<file path="src/rtl/mem_arbiter_pkg.sv">
// Shared encodings and defaults for the instruction/data memory arbiter.
package mem_arbiter_pkg;

    localparam int DEF_MEM_LAT    = 4;
    localparam int DEF_STARVE_MAX = 2;
    localparam int CNT_W          = 4;
    localparam int STREAK_W       = 4;

    typedef enum logic [1:0] {
        IDLE   = 2'd0,
        BUSY_I = 2'd1,
        BUSY_D = 2'd2,
        GAP    = 2'd3
    } arb_state_e;

endpackage

</file>
<file path="src/rtl/mem_lat_counter.sv">
// Access latency counter: clear on grant, count while busy, flag the last cycle.
module mem_lat_counter
    import mem_arbiter_pkg::*;
#(
    parameter int LAT = DEF_MEM_LAT
) (
    input  logic clk,
    input  logic rst_n,
    input  logic clr_i,
    input  logic en_i,
    output logic tc_o
);

    localparam logic [CNT_W-1:0] TERM = CNT_W'(LAT - 1);

    logic [CNT_W-1:0] cnt_q, cnt_d;

    always_comb begin
        cnt_d = cnt_q;
        if (clr_i) begin
            cnt_d = '0;
        end else if (en_i) begin
            cnt_d = cnt_q + 1'b1;
        end
    end

    always_ff @(posedge clk or negedge rst_n) begin
        if (!rst_n) begin
            cnt_q <= '0;
        end else begin
            cnt_q <= cnt_d;
        end
    end

    assign tc_o = (cnt_q == TERM);

endmodule

</file>
<file path="src/rtl/mem_arbiter.sv">
// Two-requester (fetch/data) arbiter in front of a single fixed-latency memory.
module mem_arbiter
    import mem_arbiter_pkg::*;
#(
    parameter int MEM_LAT    = DEF_MEM_LAT,
    parameter int STARVE_MAX = DEF_STARVE_MAX
) (
    input  logic        clk,
    input  logic        rst_n,
    input  logic        i_req,
    input  logic [15:0] i_addr,
    output logic        i_done,
    input  logic        d_req,
    input  logic        d_wr,
    input  logic [15:0] d_addr,
    input  logic [15:0] d_wdata,
    output logic        d_done,
    output logic [15:0] rdata,
    output logic        busy,
    output logic        mem_enable,
    output logic        mem_wr,
    output logic [15:0] mem_addr,
    output logic [15:0] mem_data_in,
    input  logic [15:0] mem_data_out
);

    localparam logic [STREAK_W-1:0] SMAX = STREAK_W'(STARVE_MAX);

    arb_state_e          state_q;
    logic [15:0]         addr_q;
    logic [15:0]         wdata_q;
    logic [15:0]         rdata_q;
    logic                wr_q;
    logic                en_q;
    logic                mwr_q;
    logic [STREAK_W-1:0] streak_q;

    logic in_busy;
    logic grant;
    logic d_win;
    logic tc;

    assign in_busy = (state_q == BUSY_I) || (state_q == BUSY_D);
    assign grant   = (state_q == IDLE) && (i_req || d_req);
    // Data normally wins; a waiting fetch wins once data has had its streak.
    assign d_win   = d_req && !(i_req && (streak_q == SMAX));

    mem_lat_counter #(
        .LAT (MEM_LAT)
    ) u_cnt (
        .clk   (clk),
        .rst_n (rst_n),
        .clr_i (grant),
        .en_i  (in_busy),
        .tc_o  (tc)
    );

    always_ff @(posedge clk or negedge rst_n) begin
        if (!rst_n) begin
            state_q  <= IDLE;
            addr_q   <= '0;
            wdata_q  <= '0;
            rdata_q  <= '0;
            wr_q     <= 1'b0;
            en_q     <= 1'b0;
            mwr_q    <= 1'b0;
            streak_q <= '0;
        end else begin
            en_q  <= 1'b0;
            mwr_q <= 1'b0;
            unique case (state_q)
                IDLE: begin
                    if (d_win) begin
                        state_q <= BUSY_D;
                        addr_q  <= d_addr;
                        wdata_q <= d_wdata;
                        wr_q    <= d_wr;
                        en_q    <= 1'b1;
                        mwr_q   <= d_wr;
                        if (!i_req) begin
                            streak_q <= '0;
                        end else if (streak_q != SMAX) begin
                            streak_q <= streak_q + 1'b1;
                        end
                    end else if (i_req) begin
                        state_q  <= BUSY_I;
                        addr_q   <= i_addr;
                        wdata_q  <= '0;
                        wr_q     <= 1'b0;
                        en_q     <= 1'b1;
                        streak_q <= '0;
                    end
                end
                BUSY_I, BUSY_D: begin
                    if (tc) begin
                        state_q <= GAP;
                        if (!wr_q) begin
                            rdata_q <= mem_data_out;
                        end
                    end
                end
                GAP: begin
                    state_q <= IDLE;
                end
                default: begin
                    state_q <= IDLE;
                end
            endcase
        end
    end

    assign i_done      = (state_q == BUSY_I) && tc;
    assign d_done      = (state_q == BUSY_D) && tc;
    assign busy        = (state_q != IDLE);
    assign rdata       = rdata_q;
    assign mem_enable  = en_q;
    assign mem_wr      = mwr_q;
    assign mem_addr    = addr_q;
    assign mem_data_in = wdata_q;

endmodule

</file>
<file path="config.mk">
export PLATFORM = asap7
export DESIGN_NAME = mem_arbiter
export DESIGN_NICKNAME = d
export VERILOG_FILES = /design/src/rtl/mem_arbiter_pkg.sv /design/src/rtl/mem_lat_counter.sv /design/src/rtl/mem_arbiter.sv
export SDC_FILE = /design/constraint.sdc
export NUM_CORES = 1
export LEC_CHECK = 0
export BUFFER_PORTS_ARGS = -buffer_cell BUFx2_ASAP7_75t_R
export CAP_MARGIN = 15
export CORE_UTILIZATION = 55
export CORNER = TC
export CTS_CLUSTER_DIAMETER = 8
export CTS_CLUSTER_SIZE = 25
export DETAILED_ROUTE_END_ITERATION = 8
export PLACE_DENSITY = 0.83
export SYNTH_ARGS = -nofsm -noshare
export SYNTH_HDL_FRONTEND = slang
export SYNTH_SLANG_ARGS = --single-unit
export TNS_END_PERCENT = 20
</file>
<file path="constraint.sdc">
# times in ps, capacitances in fF
create_clock -name clk -period 450 [get_ports clk]
set_input_delay 22.5 -clock clk [delete_from_list [all_inputs] [get_ports clk]]
set_output_delay 22.5 -clock clk [all_outputs]
set_load 1 [all_outputs]
</file>
==> results of run 1 <==
## worst max-delay path: stages, from the launching register on
cell,delay (ps)
DFFASRHQNx1,85
AND2x4,36
OAI21x1,38
INVx3,102
OA211x2,84
OR3x1,29
## cell families (layout without fill, tap and decap cells)
group,after synthesis,after routing,share of synthesized area
buf+inv,84,270,0.103
xor+xnor,2,2,0.00712
compound gates,62,62,0.150
other cells,1,61,0.000971
simple gates,109,109,0.226
flops,61,61,0.513
## power groups by stage
stage                     Sequential, mW  Clock, mW  Combinational, mW
after global routing               0.306      0.108              0.398
final                              0.302      0.102              0.378
after detailed placement           0.306          0              0.367
after global placement             0.305          0              0.360
after CTS                          0.301      0.102              0.377
after floorplan                    0.300          0              0.279
## how the worst max path moves through the flow
stage / end / slack [ps] / cells past startpoint
floorplan: rdata[10] / 199 / 5
global placement: streak_q[3] / 71 / 6
detailed placement: streak_q[3] / 62 / 6
CTS: streak_q[3] / 60 / 6
global route: streak_q[3] / 37 / 6
finish: mem_addr[10] / 39 / 5
## layout by cell type (no fill, tap or decap)
cell type	netlist	routed
BUFx10	0	1
AO221x1	1	1
OR2x2	1	1
TIEHIx1	1	61
OR3x1	18	18
OR4x1	2	2
AND5x1	1	1
XOR2x2	1	1
NAND2x1	3	3
AO32x1	18	18
AO21x2	10	10
DFFASRHQNx1	61	61
XNOR2x2	1	1
BUFx2	15	200
AND2x4	1	1
OA21x2	2	2
BUFx8	0	1
INVx3	1	4
NOR3x1	1	1
AND4x1	17	17
AND3x1	8	8
OA211x2	18	18
AND5x2	1	1
NOR2x1	35	35
AND2x2	21	21
OAI21x1	1	1
BUFx3	2	2
AO21x1	12	12
INVx1	62	62
## registers in the layout, summed over array words and instances, names as in the netlist
| name | flops |
|---|---|
| u_cnt.cnt_q | 4 |
| rdata | 16 |
| streak_q | 4 |
| mem_addr | 16 |
| mem_wr | 1 |
| mem_enable | 1 |
| state_q | 2 |
| wr_q | 1 |
| mem_data_in | 16 |
## routing by layer
metal  vias to the layer above  global-route usage  part of all wire
M1                        1485                   -                 -
M5                           0              0.0549             0.069
M7                           -                   0                 0
M2                        2013               0.226              0.30
M4                          86              0.0306              0.12
M3                         362               0.226              0.51
M6                           0                   0                 0
## through the flow
step	hold WS, ps	total power, mW
2_1_floorplan	1.34	0.579
3_3_place_gp	45.1	0.665
3_5_place_dp	45.4	0.673
4_1_cts	0.335	0.780
5_1_grt	0.213	0.811
6_report	6.62	0.782
## area by class of cell
type / instances / area [um2]
fillers: 375 / 17.3
tie cells: 61 / 2.67
well taps: 66 / 1.92
clock buffers: 13 / 1.18
inverters: 63 / 2.78
flip-flops and latches: 61 / 23.1
multi-input cells: 173 / 17.2
clock inverters: 3 / 0.219
repair buffers: 191 / 14.0
==> impl_metrics.yaml, run 1 <==
status:
  status: "complete, no violations"
run:
  max_cap_viol_count: 0
drt:
  wirelength_um: 1080
  dr_wl_m4_um: 128
  detail_route.first_pass.iterations: 4
  dr.first_iter.drc_count: 109
  wl_m2_um: 330
  ant_nets: 0
  routedWlPerCell_um: 1.71
  wl_m3_um: 548
  drc_errors: 0
  via_count: 3946
  via_per_inst: 6.25
sta:
  max_freq_ghz: 2.43
  post-route-min-period_ps: 411
  finalCritPeriodShare: 0.913
  setup_ws_ps: 39.3
  finalSetupTns_ps: 0
  final-setup-viol-count: 0
  slew_headroom: 0.271
  slew_violations: 0
  rsz0062_at_grt: "no"
  finClkSkew_ps: 6.94
  hold_violations: 0
  tightest_slew_ps: 233
clocking:
  clock_latency_ps: 63
  cts-root-buf: "BUFx2"
  cts_buffer_depth: 2
  cts_buffers: 9
  postCtsSetupRepairBufs: 0
  clk_pin_slew_ps: 34
  cts.sinks: 61
  cts_tree: "built"
  h-tree-depth: 3
  postCtsHoldBufs: 65
  cts_resized: 0
die:
  die_y_um: 11.0
  initial_core_util: 0.561
  die_w_um: 11.0
  rows: 33
  boundaryPins: 122
  core_um2: 80.4
  die_area_um2: 122
power_and_ir_drop:
  p_clk_frac: 0.130
  p_seq_frac: 0.386
  ir_worst_vdd_uv: 3770
  power_leakage_nw: 42.9
  switchingPower_mw: 0.288
  sw_frac_of_total: 0.368
  p_int_mw: 0.494
  p_comb_frac: 0.484
  p_per_area_nw_per_um2: 12400
worst_setup_path:
  reg2reg_to: "mem_addr[10]"
  crit_path_end_kind: "register"
  path_max_fanout: 70
  required_ps: 507
  crit_start: "state_q[0]"
  startpoint_type: "register"
  r2r_start: "state_q[0]"
  critical_path_arrival_ps: 467
  r2r_slack_ps: 39
  worstSetupPathType: "register to register"
  worstRegToRegCells: 5
logic_synthesis:
  synth_common_cells: "INVx1, DFFASRHQNx1, NOR2x1, AND2x2"
  synth_top_cell_by_area: "DFFASRHQNx1"
  syn_inst: 319
  netlist.area_leader.share: 0.513
  synth_most_common_cell: "INVx1"
  ys_ff_latch: 61
  avgSynthCellArea_um2: 0.141
  synth_area_leaders: "DFFASRHQNx1, NOR2x1, INVx1"
  syn-cell-area_um2: 45.0
  yosysUniqueCellTypes: 28
  async_reset_ff_frac: 1.00
  ys_seq_area_frac: 0.513
  yosysWarnings: 1
  ys_dominant_reg_cell: "DFFASRHQNx1"
placement:
  portBuffers: 121
  placed_cell_area_um2: 56.7
  dpl_worst_slack_ps: 62.4
  hpwl_um: 709
  dp.cells: 547
  place_congestion: 0.525
grt:
  grt_pass1_vias: 3762
  grt_pass1_wl_um: 1730
  grt.overflow.total: 0
  grt_max_degree: 71
  grt.total_usage: 0.109
min_path:
  min_to: "streak_q[0]"
  min_path_type: "primary input to register"
  hp-start: "i_req"
  hold-path-cell-count: 3
layout:
  fin_cells: 631
  drive_above_1_share: 0.467
  stdcell_area_um2: 63.1
  num_antenna_cells: 0
  area_delta_synth_final_pct: 40.1
  fin_nets: 629
  final_core_util: 0.785
No activity file was read; power rests on OpenSTA's default activity.
==> run 2, diff against run 1 <==
Settings changed: ABC_AREA set to 1, CORE_UTILIZATION 55 to 57, PLACE_DENSITY 0.83 to 0.85.
==> impl_metrics.yaml, run 2 <==
worst_setup_path:
  r2r_slack_ps: 127
  r2r_start: "state_q[1]"
  critPathMaxStageDelay_ps: 85
  worstPathCellList: "NAND2x2 -> NOR2x2 -> INVx2 -> AOI21x1 -> AOI21x1 -> BUFx2"
  startpoint_type: "register"
  crit_start: "state_q[1]"
  path_max_fanout: 40
  worstRegToRegCells: 6
  required_ps: 495
  critical_path_arrival_ps: 368
  reg2reg_to: "mem_addr[15]"
  crit_path_end_kind: "register"
  slowest_stage: "DFFASRHQNx1"
  worstSetupPathType: "register to register"
  crit_top_cell: "AOI21x1"
power_and_ir_drop:
  p_per_area_nw_per_um2: 13300
  ir_worst_vdd_uv: 5620
  p_comb_frac: 0.547
  switchingPower_mw: 0.388
  power_mw: 0.949
  p_clk_frac: 0.126
  p_int_mw: 0.561
  power_leakage_nw: 48.5
  p_seq_frac: 0.327
  sw_frac_of_total: 0.409
sta:
  tightest_slew_ps: 209
  max_freq_ghz: 3.10
  finalSetupTns_ps: 0
  post-route-min-period_ps: 323
  rsz0062_at_grt: "no"
  final-setup-viol-count: 0
  finalCritPeriodShare: 0.717
  slew_headroom: 0.346
  hold_violations: 0
  slew_violations: 0
  finClkSkew_ps: 6.98
grt:
  grt.overflow.total: 0
  grt_pass1_wl_um: 1830
  grt.total_usage: 0.111
  grtUsagem3: 0.236
  grt.m4_usage: 0.0369
  grt_busiest_layer: "M3"
  grt_max_degree: 41
  grt_pass1_vias: 4189
  m2_usage: 0.225
status:
  status: "complete, no violations"
clocking:
  cts_buffers: 9
  clk_pin_slew_ps: 34
  h-tree-depth: 3
  cts_buffer_depth: 2
  clock_latency_ps: 63
  cts_tree: "built"
  cts-root-buf: "BUFx2"
  cts.sinks: 61
logic_synthesis:
  synth_common_cells: "INVx1, DFFASRHQNx1, NAND2x1, AOI21x1, NOR2x1"
  synth_comb_area_leader: "simple AND/OR/NAND/NOR gates"
  async_reset_ff_frac: 1.00
  yosysUniqueCellTypes: 31
  synth_xor_area_frac: 0.0129
  syn_inst: 364
  synth_compound_area_frac: 0.190
  syn-cell-area_um2: 49.8
  synth_top_cell_by_area: "DFFASRHQNx1"
  yosysWarnings: 1
  avgSynthCellArea_um2: 0.137
  ys_dominant_reg_cell: "DFFASRHQNx1"
  ys_seq_area_frac: 0.464
  synth_fa_ha_area_frac: 0
  synth-simple-area-share: 0.219
  ys_ff_latch: 61
  synth_area_leaders: "DFFASRHQNx1, AOI21x1, NAND2x1"
  netlist.area_leader.share: 0.464
  synth_most_common_cell: "INVx1"
die:
  initial_core_util: 0.584
  die_w_um: 11.3
  core_um2: 85.3
  rows: 34
  die_area_um2: 129
  boundaryPins: 122
  die_y_um: 11.3
drt:
  drc_errors: 0
  via_per_inst: 5.79
  dr.first_iter.drc_count: 78
  routedWlPerCell_um: 1.58
  detail_route.first_pass.iterations: 3
  ant_nets: 0
  via_count: 4218
  wirelength_um: 1150
min_path:
  min_to: "rdata[10]"
  min_path_type: "primary input to register"
  hp-start: "mem_data_out[10]"
  hold-path-cell-count: 5
layout:
  layout_common_cells: "BUFx2, INVx1, DFFASRHQNx1, TIEHIx1, NAND2x1"
  area_delta_synth_final_pct: 43.6
  layout_commonest_cell: "BUFx2"
  num_antenna_cells: 0
  fin_nets: 724
  drive_above_1_share: 0.461
  fillCellCount: 367
placement:
  portBuffers: 121
  place_congestion: 0.527
  hpwl_um: 740
run:
  max_cap_viol_count: 0
[run 2: cell types whose count changed after synthesis, moves of 8 or more]
cell     change
AO22x2      +15
NAND2x1     +41
AOI21x1     +35
BUFx2        -9
INVx1       +15
OA211x2     -18
AO32x1      -18
NOR2x1       -8
AND4x1      -17
AO21x2      -10
[run 2: cells by family after synthesis]
logic type	count (synthesis)
other cells	1
compound gates	81
flops	61
simple gates	119
buf+inv	98
xor+xnor	4
[run 2: power groups by stage]
stage / Combinational [mW] / Clock [mW] / Sequential (mW)
final: 0.519 / 0.119 / 0.311
after global routing: 0.546 / 0.125 / 0.315
after CTS: 0.514 / 0.121 / 0.311
after detailed placement: 0.471 / 0 / 0.316
after global placement: 0.464 / 0 / 0.315
after floorplan: 0.377 / 0 / 0.311
[run 2: stage by stage]
stage | instances | hold slack (ps) | setup slack, ps | util | instance area (um2)
3_3_place_gp | 599 | 49.0 | 155 | 0.722 | 61.6
6_report | 728 | 4.22 | 127 | 0.839 | 71.5
3_5_place_dp | 599 | 49.7 | 150 | 0.722 | 61.6
5_1_grt | 728 | 0.470 | 112 | 0.839 | 71.5
4_1_cts | 716 | 0.0772 | 138 | 0.828 | 70.6
2_1_floorplan | 424 | 1.34 | 216 | - | 52.4
[run 2: critical path: cells and delay by family, from the launching register on]
kind                   cells  cell delay (ps)
AND/OR/NAND/NOR            2               49
AO/OA/AOI/OAI              2               52
flip-flops                 1               85
buffers and inverters      2              102
[run 2: worst max-delay path by stage]
stage | endpoint | slack, ps | cells past startpoint
after floorplan | state_q[1] | 216 | 6
after detailed placement | streak_q[1] | 150 | 5
after CTS | mem_addr[7] | 138 | 6
final | mem_addr[15] | 127 | 6
after global routing | mem_addr[0] | 112 | 6
after global placement | streak_q[1] | 155 | 5
[run 2: layout make-up]
cell class,count,area (um2),share of cell area
tap,68,1.98,0.0277
clock buffer,13,1.44,0.0202
clock inverter,3,0.277,0.00387
multi-input combinational,204,21.0,0.294
inverter,81,3.67,0.0514
timing repair buffer,237,17.3,0.242
sequential,61,23.1,0.323
tie,61,2.67,0.0373
[run 2: repair_timing]
item                                   4_1_cts  5_1_grt
resized for setup                            0        0
setup buffers                                0        0
endpoints found under the hold margin       84       12
setup endpoints to repair                    0        0
hold buffers                               101       12
[run 2: per-layer routing]
layer / up-vias / routed length (um)
M1: 1639 / -
M2: 2183 / 348
M3: 309 / 583
M4: 87 / 137
M5: 0 / 79
M6: 0 / 0
M7: - / 0
